$ cat config.mk
export PLATFORM = asap7
export DESIGN_NAME = lcd_field_refresher
export DESIGN_NICKNAME = d
export VERILOG_FILES = /design/src/rtl/lcd_disp_pkg.sv /design/src/rtl/bin2bcd_seq.sv /design/src/rtl/lcd_field_refresher.sv
export SDC_FILE = /design/constraint.sdc
export NUM_CORES = 1
export LEC_CHECK = 0
export BUFFER_PORTS_ARGS = -buffer_cell BUFx3_ASAP7_75t_R
export CORE_AREA = 1.5 1.5 21.2 21.4
export CORNER = WC
export CTS_CLUSTER_SIZE = 20
export DETAILED_ROUTE_END_ITERATION = 12
export DIE_AREA = 0 0 22.7 22.9
export HOLD_SLACK_MARGIN = 15.0
export PLACE_DENSITY_LB_ADDON = 0.3
export SYNTH_ARGS = -nofsm -noshare
export SYNTH_HDL_FRONTEND = slang
export SYNTH_SLANG_ARGS = --single-unit
$ cat constraint.sdc
# times in ps, capacitances in fF
create_clock -name CLK_50MHZ -period 480 [get_ports CLK_50MHZ]
set_clock_uncertainty 15 [all_clocks]
set_input_delay 24 -clock CLK_50MHZ [delete_from_list [all_inputs] [get_ports CLK_50MHZ]]
set_output_delay 24 -clock CLK_50MHZ [all_outputs]
set_load 5 [all_outputs]
$ cat src/rtl/lcd_disp_pkg.sv
// rtl/lcd_disp_pkg.sv - shared state encoding, ASCII constants and width helper for the LCD field refresher
package lcd_disp_pkg;

  typedef enum logic [2:0] {
    IDLE,
    LATCH,
    CONVERT,
    EMIT,
    NEXT
  } dispState_e;

  localparam logic [7:0] ASCII_ZERO  = 8'h30;
  localparam logic [7:0] ASCII_NINE  = 8'h39;
  localparam logic [7:0] ASCII_SPACE = 8'h20;

  // Ceiling log2 with a floor of 1 so single-entry counters still get a bit.
  function automatic int clog2(input int value);
    int width;
    width = 1;
    while ((1 << width) < value) width++;
    return width;
  endfunction

endpackage

$ cat src/rtl/bin2bcd_seq.sv
// rtl/bin2bcd_seq.sv - sequential double-dabble binary to packed BCD converter
// start loads the value; done is high during the final step, result valid the cycle after.
module bin2bcd_seq
  import lcd_disp_pkg::*;
#(
  parameter int VAL_W  = 64,
  parameter int DIGITS = 14
) (
  input  logic                  simClock,
  input  logic                  rstN,
  input  logic                  start,
  input  logic [VAL_W-1:0]      value,
  output logic                  done,
  output logic [4*DIGITS-1:0]   bcd,
  output logic                  ovf
);

  localparam int CNT_W = clog2(VAL_W);

  logic [VAL_W-1:0]    shiftReg;
  logic [4*DIGITS-1:0] adjusted;
  logic [CNT_W-1:0]    stepCnt;
  logic                running;

  assign done = running && (stepCnt == CNT_W'(VAL_W - 1));

  always_comb begin
    adjusted = bcd;
    for (int d = 0; d < DIGITS; d++) begin
      if (bcd[4*d +: 4] >= 4'd5) adjusted[4*d +: 4] = bcd[4*d +: 4] + 4'd3;
    end
  end

  // The top digit's msb after adjustment is what leaves the register on the shift.
  always_ff @(posedge simClock or negedge rstN) begin
    if (!rstN) begin
      shiftReg <= '0;
      bcd      <= '0;
      ovf      <= 1'b0;
      stepCnt  <= '0;
      running  <= 1'b0;
    end else if (start) begin
      shiftReg <= value;
      bcd      <= '0;
      ovf      <= 1'b0;
      stepCnt  <= '0;
      running  <= 1'b1;
    end else if (running) begin
      shiftReg <= shiftReg << 1;
      bcd      <= {adjusted[4*DIGITS-2:0], shiftReg[VAL_W-1]};
      ovf      <= ovf | adjusted[4*DIGITS-1];
      stepCnt  <= stepCnt + 1'b1;
      if (done) running <= 1'b0;
    end
  end

endmodule

$ cat src/rtl/lcd_field_refresher.sv
// rtl/lcd_field_refresher.sv - periodic decimal field renderer feeding the LCD character-write port
// Optional LCD_LEADING_BLANK_EN: leading zero digits are emitted as spaces.
module lcd_field_refresher
  import lcd_disp_pkg::*;
#(
  parameter int NUM_CH      = 2,
  parameter int VAL_W       = 64,
  parameter int DIGITS      = 14,
  parameter int LINE_STRIDE = 16,
  parameter int ADDR_W      = 8,
  parameter int REFRESH_DIV = 50000
) (
  input  logic                    CLK_50MHZ,
  input  logic                    RST_N,
  input  logic [NUM_CH*VAL_W-1:0] CH_VALUE,
  output logic                    LCD_WE,
  output logic [ADDR_W-1:0]       LCD_WRITE_ADDR,
  output logic [7:0]              LCD_WRITE_DATA,
  output logic                    BUSY,
  output logic                    FRAME_DONE,
  output logic [NUM_CH-1:0]       SAT
);

  localparam int CH_W  = clog2(NUM_CH);
  localparam int DIG_W = clog2(DIGITS);
  localparam int TMR_W = clog2(REFRESH_DIV);
`ifdef LCD_LEADING_BLANK_EN
  localparam bit BLANK_EN = 1'b1;
`else
  localparam bit BLANK_EN = 1'b0;
`endif

  dispState_e          state;
  logic [CH_W-1:0]     chIdx;
  logic [DIG_W-1:0]    digIdx;
  logic [TMR_W-1:0]    timer;
  logic [ADDR_W-1:0]   fieldBase;
  logic                pending;
  logic                seenDigit;
  logic                tick;
  logic                lastDigit;
  logic                lastCh;
  logic                convStart;
  logic                convDone;
  logic                convOvf;
  logic [4*DIGITS-1:0] convBcd;
  logic [VAL_W-1:0]    chSlice;
  logic [3:0]          curDigit;
  logic [7:0]          emitChar;

  assign tick      = (timer == TMR_W'(REFRESH_DIV - 1));
  assign lastDigit = (digIdx == DIG_W'(DIGITS - 1));
  assign lastCh    = (chIdx == CH_W'(NUM_CH - 1));
  assign convStart = (state == LATCH);
  assign BUSY      = (state != IDLE);
  assign chSlice   = CH_VALUE[int'(chIdx)*VAL_W +: VAL_W];

  bin2bcd_seq #(
    .VAL_W  (VAL_W),
    .DIGITS (DIGITS)
  ) converter (
    .simClock (CLK_50MHZ),
    .rstN     (RST_N),
    .start    (convStart),
    .value    (chSlice),
    .done     (convDone),
    .bcd      (convBcd),
    .ovf      (convOvf)
  );

  // Character i = 0 is the most significant digit of the packed BCD bus.
  always_comb begin
    curDigit = convBcd[4*(DIGITS-1-int'(digIdx)) +: 4];
    emitChar = ASCII_ZERO + {4'h0, curDigit};
    if (convOvf)
      emitChar = ASCII_NINE;
    else if (BLANK_EN && !seenDigit && (curDigit == 4'd0) && !lastDigit)
      emitChar = ASCII_SPACE;
  end

  always_ff @(posedge CLK_50MHZ or negedge RST_N) begin
    if (!RST_N) begin
      state          <= IDLE;
      chIdx          <= '0;
      digIdx         <= '0;
      timer          <= '0;
      fieldBase      <= '0;
      pending        <= 1'b0;
      seenDigit      <= 1'b0;
      LCD_WE         <= 1'b0;
      LCD_WRITE_ADDR <= '0;
      LCD_WRITE_DATA <= '0;
      FRAME_DONE     <= 1'b0;
      SAT            <= '0;
    end else begin
      timer      <= tick ? '0 : timer + 1'b1;
      FRAME_DONE <= 1'b0;
      if (tick && state != IDLE) pending <= 1'b1;

      case (state)
        IDLE: begin
          if (tick || pending) begin
            pending <= 1'b0;
            state   <= LATCH;
          end
        end
        LATCH: begin
          fieldBase <= ADDR_W'(int'(chIdx) * LINE_STRIDE);
          digIdx    <= '0;
          seenDigit <= 1'b0;
          state     <= CONVERT;
        end
        CONVERT: begin
          if (convDone) state <= EMIT;
        end
        EMIT: begin
          LCD_WE         <= 1'b1;
          LCD_WRITE_ADDR <= fieldBase + ADDR_W'(digIdx);
          LCD_WRITE_DATA <= emitChar;
          SAT[chIdx]     <= convOvf;
          seenDigit      <= seenDigit | (curDigit != 4'd0);
          if (lastDigit) state <= NEXT;
          else           digIdx <= digIdx + 1'b1;
        end
        NEXT: begin
          LCD_WE <= 1'b0;
          if (lastCh) begin
            FRAME_DONE <= 1'b1;
            chIdx      <= '0;
            state      <= IDLE;
          end else begin
            chIdx <= chIdx + 1'b1;
            state <= LATCH;
          end
        end
        default: state <= IDLE;
      endcase
    end
  end

endmodule

==> results of run 1 <==
## final cells by class
type                       count  area, µm²  area share
sequential                   168       63.7       0.311
inverter                     102       4.53      0.0222
clock inverter                14       2.81      0.0138
multi-input combinational    789       77.7       0.380
tap                          146       4.26      0.0208
clock buffer                  18       3.54      0.0173
timing repair buffer         512       40.5       0.198
tie                          173       7.57      0.0370
## worst reg2reg max path: stages (launching register included)
cell,delay [ps]
DFFASRHQNx1,113
INVx1,45
OR3x1,63
BUFx6f,50
OA211x2,108
AO21x1,36
BUFx2,30
## kinds of logic (layout without fill, tap and decap cells)
group,count (synthesis),count (layout),share of synthesized area
AOI/OAI and AO/OA,404,404,0.272
xor gates and xnor gates,27,27,0.0283
buffers and inverters,200,646,0.0770
DFF,168,168,0.415
other,2,173,0.000571
and+or+nand+nor,358,358,0.207
## cell usage in the layout (no fill, tap or decap), drive strengths merged
| cell | n |
|---|---|
| BUF | 530 |
| AO21 | 210 |
| DFFASRHQN | 168 |
| TIEHI | 168 |
| AND2 | 135 |
| NAND2 | 127 |
| INV | 110 |
| OA211 | 96 |
| OA21 | 33 |
| NOR2 | 29 |
| OR3 | 22 |
| AND3 | 18 |
| XNOR2 | 15 |
| AOI211 | 14 |
| AO32 | 14 |
| OAI21 | 12 |
| XOR2 | 12 |
| OR2 | 11 |
| AO22 | 10 |
| OR4 | 9 |
| AOI21 | 7 |
| OAI22 | 7 |
| CKINVDC | 6 |
| TIELO | 5 |
| OR5 | 4 |
| AND5 | 2 |
| AND4 | 1 |
| AO221 | 1 |
## sequential cells by signal, indices dropped and copies added (netlist names), 2 cells and up
name / cells
converter.shiftReg: 64
converter.bcd: 56
timer: 16
converter.stepCnt: 6
LCD_WRITE_ADDR: 5
LCD_WRITE_DATA: 5
digIdx: 4
state: 3
SAT: 2
## through the flow
stage                     TNS (ps)  instances  area, µm²
final                            0       1922        205
after detailed placement         0       1565        174
after global routing             0       1922        205
after floorplan              -13.6       1330        161
after global placement           0       1565        174
after CTS                        0       1917        204
## routing by layer
metal	global-route usage	wire (µm)
M2	0.183	1310
M3	0.172	1810
M4	0.0182	253
M5	0.0318	165
M6	0	0
M7	0	0
## what timing repair did
action | CTS | global route
endpoints found under the setup margin | 0 | 0
hold endpoints to repair | 232 | 5
hold buffers | 320 | 5
## final timing paths
kind	endpoint	slack, ps	cells past startpoint
setup / recovery	converter.shiftReg[2]	10	6
hold / removal	converter.shiftReg[32]	33	7
setup reg to reg	converter.shiftReg[2]	10	6
hold reg to reg	LCD_WRITE_DATA[4]	67	1
max in group asynchronous	converter.bcd[10]	258	7
min in group asynchronous	timer[13]	39	6
## report_power, final
| part | internal [W] | switching, W |
|---|---|---|
| clock network | 0.000137 | 0.000143 |
| registers | 0.000176 | 0 |
| logic | 0.0000467 | 0.0000301 |
==> results.json, run 1 <==
{
  "syn_avg_cell_area_um2": 0.132,
  "place_congestion": 0.552,
  "grtUsageTotal": 0.0830,
  "cp-start-kind": "flop",
  "cts-buffers-inserted": 17,
  "synth_seq_area_share": 0.415,
  "fin_hold_ws_ps": 33.0,
  "utilization": 0.528,
  "slowest_stage": "DFFASRHQNx1",
  "firstDrtPassIters": 4,
  "grt_remaining_overflow": 0,
  "syn_area_um2": 153,
  "initial_utilization": 0.396,
  "min_from": "CH_VALUE[32]",
  "cts_tree": "built",
  "worstPathCellList": "INVx1, OR3x1, BUFx6f, OA211x2, AO21x1, BUFx2",
  "diodes": 0,
  "critPathMaxStageDelay_ps": 113,
  "synthArstFlopShare": 1.00,
  "drc_errors": 0,
  "die_w_um": 22.7,
  "numClockSinks": 168,
  "crit_type": "flop to flop",
  "maxCapViolations": 0,
  "via_per_inst": 6.65,
  "dp.final_hpwl_mm": 2.23,
  "grt_pass1_vias": 11900,
  "period_share": 0.979,
  "hp-class": "input pin to flop",
  "htreeDepth": 4,
  "total_power_w": 0.000536,
  "p_leak_nw": 2680,
  "synth_ff_type": "DFFASRHQNx1",
  "place_ws_ps": 33.3,
  "synth_cell_types": 30,
  "cp.required_ps": 586,
  "ys_warn_count": 1,
  "fin_crit_ps": 470,
  "grt_max_degree": 84,
  "netlist_top_cells_count": "210 x AO21x1, 168 x DFFASRHQNx1, 135 x AND2x2",
  "max_slew.worst_pin.slew_ps": 258,
  "design.die.area_um2": 520,
  "path_buf_inv": 3,
  "clk_latency_ps": 133,
  "powerDensity_nw_per_um2": 2620,
  "cp-end-kind": "flop",
  "path_delay_family": "buffers and inverters",
  "row_count": 73,
  "worstSetupStartpoint": "state[2]",
  "syn_inst": 1159,
  "crit_arrival_ps": 576,
  "ir_drop_uv": 1860,
  "cts_root_buffer": "BUFx4",
  "ios": 151,
  "clk_pin_slew_ps": 29,
  "worstPathMaxFanout": 57,
  "slew_violations": 0,
  "syn_to_final_growth_pct": 33.5,
  "synth.most_common_cell": "AO21x1",
  "port_buffers": 145,
  "yosysTopAreaCell": "DFFASRHQNx1",
  "cts_setup_buffers": 0,
  "max_slew_margin": 0.195,
  "num-fill-cells": 1897,
  "vias": 12800,
  "yosysTopAreaCellShare": 0.415,
  "setup_viol": 0,
  "rsz0062_at_grt": "false",
  "drive_gt1_frac": 0.479,
  "fin_nets": 1893,
  "ant_nets": 0,
  "fin_ws_ps": 9.90,
  "ys_ff_latch": 168,
  "outcome": "complete, no violations",
  "max_freq_mhz": 2130,
  "r2r_start": "state[2]",
  "core-area_um2": 387,
  "die_y_um": 22.9,
  "totalWireLength_mm": 3.55,
  "clk_path_buf_depth": 2,
  "finalHoldViolCount": 0,
  "grt_first_pass_wirelength_mm": 5.73,
  "synth_area_leaders": "DFFASRHQNx1 42%, AO21x1 12%, AND2x2 7.7%",
  "wire_per_inst_um": 1.85,
  "drt_iter0_drc": 301
}
Power figures use the tool's default switching activity.
==> run 2, diff against run 1 <==
--- a/config.mk
+++ b/config.mk
@@ -12,7 +12,7 @@
 export DETAILED_ROUTE_END_ITERATION = 12
 export DIE_AREA = 0 0 22.7 22.9
 export HOLD_SLACK_MARGIN = 15.0
-export PLACE_DENSITY_LB_ADDON = 0.3
+export PLACE_DENSITY = 0.63
 export SYNTH_ARGS = -nofsm -noshare
 export SYNTH_HDL_FRONTEND = slang
 export SYNTH_SLANG_ARGS = --single-unit
==> run 2 against run 1 <==
Compared with the run above:
- global-route usage is essentially flat
- clock-buffer cell count grew 2
- critical path type unchanged
- fmax grew 3.7%
- total power grew 1.2%
- sequential power is essentially flat
- critical endpoint is now LCD_WRITE_DATA[0]
- sequential cell count is the same
- hold slack gained 1.1 ps
- die area is the same
- utilization grew 0.23 points
- first-iteration DRC count grew 12%
- combinational power grew 1%
- routed wire length grew 1.4%
==> results.json, run 2 (synthesis gave the netlist of run 1 again) <==
{
  "outcome": "complete, no violations",
  "slew_violations": 0,
  "grtUsageTotal": 0.0835,
  "die_w_um": 22.7,
  "drc_errors": 0,
  "r2r_start": "digIdx[1]",
  "firstDrtPassIters": 4,
  "grt_remaining_overflow": 0,
  "period_share": 0.944,
  "grt_pass1_vias": 11900,
  "clk_pin_slew_ps": 27,
  "switching_share": 0.309,
  "cp-start-kind": "flop",
  "max_slew.worst_pin.slew_ps": 242,
  "clk_latency_ps": 130,
  "r2r_end": "LCD_WRITE_DATA[0]",
  "fin_crit_ps": 453,
  "crit_type": "flop to flop",
  "drt_iter0_drc": 336,
  "numClockSinks": 168,
  "cts_root_buffer": "BUFx4",
  "syn_to_final_growth_pct": 34.1,
  "maxCapViolations": 0,
  "drive_gt1_frac": 0.482,
  "finalHoldViolCount": 0,
  "combPwrFrac": 0.147,
  "max_freq_mhz": 2210,
  "grt_first_pass_wirelength_mm": 5.75,
  "utilization": 0.530,
  "powerDensity_nw_per_um2": 2640,
  "worstPathMaxFanout": 9,
  "place_congestion": 0.555,
  "initial_utilization": 0.396,
  "rsz0062_at_grt": "false",
  "cp.required_ps": 582,
  "multi_input_area_um2": 77.7,
  "die_y_um": 22.9,
  "fin_hold_ws_ps": 34.1,
  "largest_reg_flops": 64,
  "grt_max_degree": 78,
  "reg_top3": "converter.shiftReg (64), converter.bcd (56), timer (16)",
  "vias": 12700,
  "setup_viol": 0,
  "ios": 151,
  "regMostFlops": "converter.shiftReg",
  "crit_arrival_ps": 555,
  "dp.final_hpwl_mm": 2.24,
  "fin_ws_ps": 26.8,
  "clk_path_buf_depth": 2,
  "port_buffers": 145,
  "ir_drop_uv": 1980,
  "num-fill-cells": 1984,
  "cp-end-kind": "flop",
  "via_per_inst": 6.57,
  "core-area_um2": 387,
  "r2r_setup_slack_ps": 27,
  "layout_common_cells": "353 x BUFx2, 210 x AO21x1, 168 x DFFASRHQNx1, 168 x TIEHIx1, 151 x BUFx3",
  "reg2reg_depth": 5,
  "diodes": 0,
  "final_common_cell": "BUFx2",
  "p_leak_nw": 2710,
  "cts_tree": "built",
  "fin_nets": 1904,
  "totalWireLength_mm": 3.60,
  "ant_nets": 0,
  "cts-buffers-inserted": 17,
  "seq_area_um2": 63.7,
  "p_switching_w": 0.000168,
  "power_frac_clock": 0.527,
  "htreeDepth": 4,
  "row_count": 73,
  "wire_per_inst_um": 1.86,
  "max_slew_margin": 0.244,
  "design.die.area_um2": 520,
  "seq_power_share": 0.325,
  "hp-class": "input pin to asynchronous set/reset pin",
  "p_int_w": 0.000372,
  "place_ws_ps": 36.5
}
run 2: cell types whose count changed in the layout (fill, tap and decap cells not counted), moves of 2 or more:
| cell | change |
|---|---|
| INVx5 | +2 |
| INVx4 | -4 |
| BUFx10 | +3 |
| BUFx6f | +5 |
| BUFx2 | +6 |
| INVx3 | +2 |
run 2: layout make-up:
cell class | instances | area share
Inverter | 102 | 0.0221
Tie cell | 173 | 0.0368
Multi-Input combinational cell | 789 | 0.378
Clock buffer | 20 | 0.0194
Timing Repair Buffer | 523 | 0.203
Sequential cell | 168 | 0.310
Tap cell | 146 | 0.0207
Clock inverter | 12 | 0.0103
run 2: worst max-delay path: stages (launching register included):
cell         delay [ps]
DFFASRHQNx1         125
INVx1                62
OA211x2              74
OA21x2               36
OR5x1                69
OA211x2              58
run 2: worst max path at each step:
stage | to | startpoint | cells past startpoint | slack, ps
2_1_floorplan | state[0] | timer[0] | 7 | -14
3_3_place_gp | state[0] | timer[2] | 5 | 39
3_5_place_dp | LCD_WRITE_DATA[0] | digIdx[1] | 5 | 37
4_1_cts | LCD_WRITE_DATA[0] | digIdx[1] | 5 | 29
5_1_grt | LCD_WRITE_DATA[0] | digIdx[1] | 5 | 16
6_report | LCD_WRITE_DATA[0] | digIdx[1] | 5 | 27
run 2: repair_timing:
item | 4_1_cts | 5_1_grt
endpoints found under the setup margin | 0 | 0
hold buffers | 322 | 6
setup buffers | 0 | 0
endpoints found under the hold margin | 232 | 6
run 2: per-layer routing:
layer	wire (µm)	GRT usage
M7	0	0
M6	0	0
M5	150	0.0279
M4	268	0.0205
M3	1820	0.171
M2	1360	0.188
run 2: metrics by stage:
step / area, µm² / instances / setup TNS [ps] / total power (W)
finish: 206 / 1933 / 0 / 0.000542
global route: 206 / 1933 / 0 / 0.000562
CTS: 205 / 1927 / 0 / 0.000544
detailed placement: 175 / 1573 / 0 / 0.000230
global placement: 175 / 1573 / 0 / 0.000230
floorplan: 161 / 1330 / -13.6 / 0.000204
run 2: power by group through the flow:
stage | logic, W | clock network (W) | registers [W]
6_report | 0.0000799 | 0.000286 | 0.000176
5_1_grt | 0.0000838 | 0.000302 | 0.000176
4_1_cts | 0.0000776 | 0.000290 | 0.000176
3_5_place_dp | 0.0000493 | 0 | 0.000181
3_3_place_gp | 0.0000491 | 0 | 0.000181
2_1_floorplan | 0.0000229 | 0 | 0.000181
==> run 3, diff against run 2 <==
--- a/config.mk
+++ b/config.mk
@@ -5,12 +5,13 @@
 export SDC_FILE = /design/constraint.sdc
 export NUM_CORES = 1
 export LEC_CHECK = 0
+export ABC_AREA = 1
 export BUFFER_PORTS_ARGS = -buffer_cell BUFx3_ASAP7_75t_R
-export CORE_AREA = 1.5 1.5 21.2 21.4
+export CORE_AREA = 1.5 1.5 21.1 21.3
 export CORNER = WC
 export CTS_CLUSTER_SIZE = 20
 export DETAILED_ROUTE_END_ITERATION = 12
-export DIE_AREA = 0 0 22.7 22.9
+export DIE_AREA = 0 0 22.6 22.8
 export HOLD_SLACK_MARGIN = 15.0
 export PLACE_DENSITY = 0.63
 export SYNTH_ARGS = -nofsm -noshare
==> run 3 against run 2 <==
Compared with the run above:
- hold slack worse by 12 ps
- non-clock buffer count fell by 26
- sequential share of layout area increased by 0.65 points
- combinational power rose by 2%
- global-route usage decreased by 0.19 points
- critical path depth increased by 3
- clock power grew 1%
- worst setup slack worse by 16 ps
- sequential cell count is the same
- design area is 2.1% lower
- sequential power rose by 10%
- via count decreased by 5.7%
- largest cell class unchanged
- largest power group unchanged
==> results.json, run 3 <==
{
  "outcome": "complete, no violations",
  "reg_top3": "converter.shiftReg (64), converter.bcd (56), timer (16)",
  "rsz0062_at_grt": "false",
  "cp-end-kind": "flop",
  "vias": 12000,
  "m4_length_um": 274,
  "drt_iter0_drc": 318,
  "fin_ws_ps": 11.0,
  "critPathMaxStageDelay_ps": 114,
  "p_switching_w": 0.000165,
  "cp-start-kind": "flop",
  "wl_m2_mm": 1.29,
  "cts_tree": "built",
  "firstDrtPassIters": 4,
  "grt_first_pass_wirelength_mm": 5.58,
  "maxCapViolations": 0,
  "clk_pin_slew_ps": 26,
  "setup_viol": 0,
  "place_ws_ps": 13.3,
  "syn_area_um2": 152,
  "ir_drop_uv": 1840,
  "synthArstFlopShare": 1.00,
  "p_int_w": 0.000399,
  "combPwrFrac": 0.145,
  "finalHoldViolCount": 0,
  "design.die.area_um2": 515,
  "max_freq_mhz": 2130,
  "drive_gt1_frac": 0.449,
  "synth_seq_area_share": 0.419,
  "seq_area_um2": 63.7,
  "cts-buffers-inserted": 17,
  "synth_cell_types": 37,
  "worstPathCellList": "BUFx6f, AND2x2, AO21x1, BUFx2, AOI22x1, BUFx2, OAI21x1, BUFx2",
  "ys_warn_count": 1,
  "p_leak_nw": 2390,
  "slew_violations": 0,
  "period_share": 0.977,
  "ant_nets": 0,
  "hold-path-cell-count": 6,
  "grt_remaining_overflow": 0,
  "core-area_um2": 380,
  "syn_inst": 1108,
  "fin_crit_ps": 469,
  "drc_errors": 0,
  "powerDensity_nw_per_um2": 2810,
  "htreeDepth": 4,
  "cp_common_cell": "BUFx2",
  "synth_area_leaders": "DFFASRHQNx1 42%, AND2x2 6.9%, NAND2x1 5.9%",
  "regMostFlops": "converter.shiftReg",
  "power_frac_clock": 0.512,
  "grtUsageTotal": 0.0816,
  "synth_ff_type": "DFFASRHQNx1",
  "via_per_inst": 6.45,
  "syn_to_final_growth_pct": 32.5,
  "grt_max_degree": 67,
  "num-fill-cells": 1841,
  "total_power_w": 0.000566,
  "numClockSinks": 168,
  "multi_input_area_um2": 73.2,
  "largest_reg_flops": 64,
  "cts_setup_buffers": 0,
  "yosysTopAreaCell": "DFFASRHQNx1",
  "diodes": 0,
  "route.m3.wl_mm": 1.80,
  "fin_setup_tns_ps": 0,
  "max_slew.worst_pin.slew_ps": 167,
  "crit_type": "flop to flop",
  "reg2reg_depth": 8,
  "totalWireLength_mm": 3.50,
  "crit_arrival_ps": 573,
  "row_count": 72,
  "netlist_top_cells_count": "168 x DFFASRHQNx1, 156 x INVx1, 120 x AND2x2",
  "initial_utilization": 0.400,
  "port_buffers": 145,
  "layout_common_cells": "334 x BUFx2, 168 x DFFASRHQNx1, 168 x TIEHIx1",
  "wire_per_inst_um": 1.89,
  "dp.final_hpwl_mm": 2.29,
  "max_slew_margin": 0.477,
  "die_y_um": 22.8,
  "fin_nets": 1830,
  "yosysTopAreaCellShare": 0.419,
  "ys_ff_latch": 168,
  "cp.required_ps": 584,
  "die_w_um": 22.6,
  "hp-class": "input pin to flop",
  "worstPathMaxFanout": 66,
  "clk_path_buf_depth": 2,
  "seq_power_share": 0.343,
  "syn_avg_cell_area_um2": 0.137,
  "final_common_cell": "BUFx2",
  "cts_root_buffer": "BUFx4",
  "grt_pass1_vias": 11400,
  "slowest_stage": "DFFASRHQNx1",
  "ios": 151,
  "synth.most_common_cell": "DFFASRHQNx1",
  "place_congestion": 0.561,
  "switching_share": 0.291,
  "clk_latency_ps": 129
}
## run 3: power by group through the flow
stage / Clock, W / Combinational, W / Sequential, W
floorplan: 0 / 0.0000201 / 0.000199
global placement: 0 / 0.0000465 / 0.000199
detailed placement: 0 / 0.0000466 / 0.000199
CTS: 0.000292 / 0.0000782 / 0.000194
global route: 0.000303 / 0.0000860 / 0.000194
finish: 0.000290 / 0.0000817 / 0.000194
## run 3: critical path: cells and delay by family, from the launching register on
family | cells | cell delay [ps]
DFF | 1 | 114
and+or+nand+nor | 1 | 66
AOI/OAI and AO/OA | 3 | 69
buffers and inverters | 4 | 159
## run 3: per-stage QoR
stage          cell area (µm²)   util  std cells  hold WS [ps]
2_1_floorplan              159      -       1279         -19.2
5_1_grt                    201  0.530       1857          16.7
4_1_cts                    200  0.527       1844         -16.1
3_5_place_dp               172  0.453       1504          40.7
6_report                   201  0.530       1857          22.2
3_3_place_gp               172  0.453       1504          41.5
## run 3: path summary, 6_finish.rpt
path                                        start                endpoint  slack, ps
setup / recovery                            chIdx  converter.shiftReg[62]         11
hold / removal                       CH_VALUE[20]  converter.shiftReg[20]         22
setup reg to reg                            chIdx  converter.shiftReg[62]         11
hold reg to reg            converter.shiftReg[55]  converter.shiftReg[56]         59
max in group asynchronous                   RST_N       converter.bcd[42]        338
min in group asynchronous                   RST_N  converter.shiftReg[17]         40
## run 3: logic make-up after synthesis
| logic type | share of synthesized area |
|---|---|
| other | 0.000576 |
| buffers and inverters | 0.0986 |
| AO/OA/AOI/OAI | 0.268 |
| AND/OR/NAND/NOR | 0.186 |
| flip-flops | 0.419 |
| XOR/XNOR | 0.0275 |
## run 3: routing by layer
layer,vias up,global-route usage,part of all wire
M1,4652,-,-
M2,6613,0.182,0.37
M3,595,0.168,0.51
M4,107,0.0219,0.078
M5,2,0.0254,0.040
M6,0,0,0
M7,-,0,0
## run 3: final cells by class
cell class                      instances  area share
Clock buffer                           22      0.0217
Clock inverter                         10     0.00688
Inverter                              164      0.0369
Multi-Input combinational cell        679       0.363
Sequential cell                       168       0.316
Tap cell                              144      0.0209
Tie cell                              173      0.0376
Timing Repair Buffer                  497       0.196
## run 3: repair_timing
item | in CTS | in global routing
hold endpoints to repair | 232 | 11
endpoints found under the setup margin | 0 | 29
hold buffers | 308 | 13
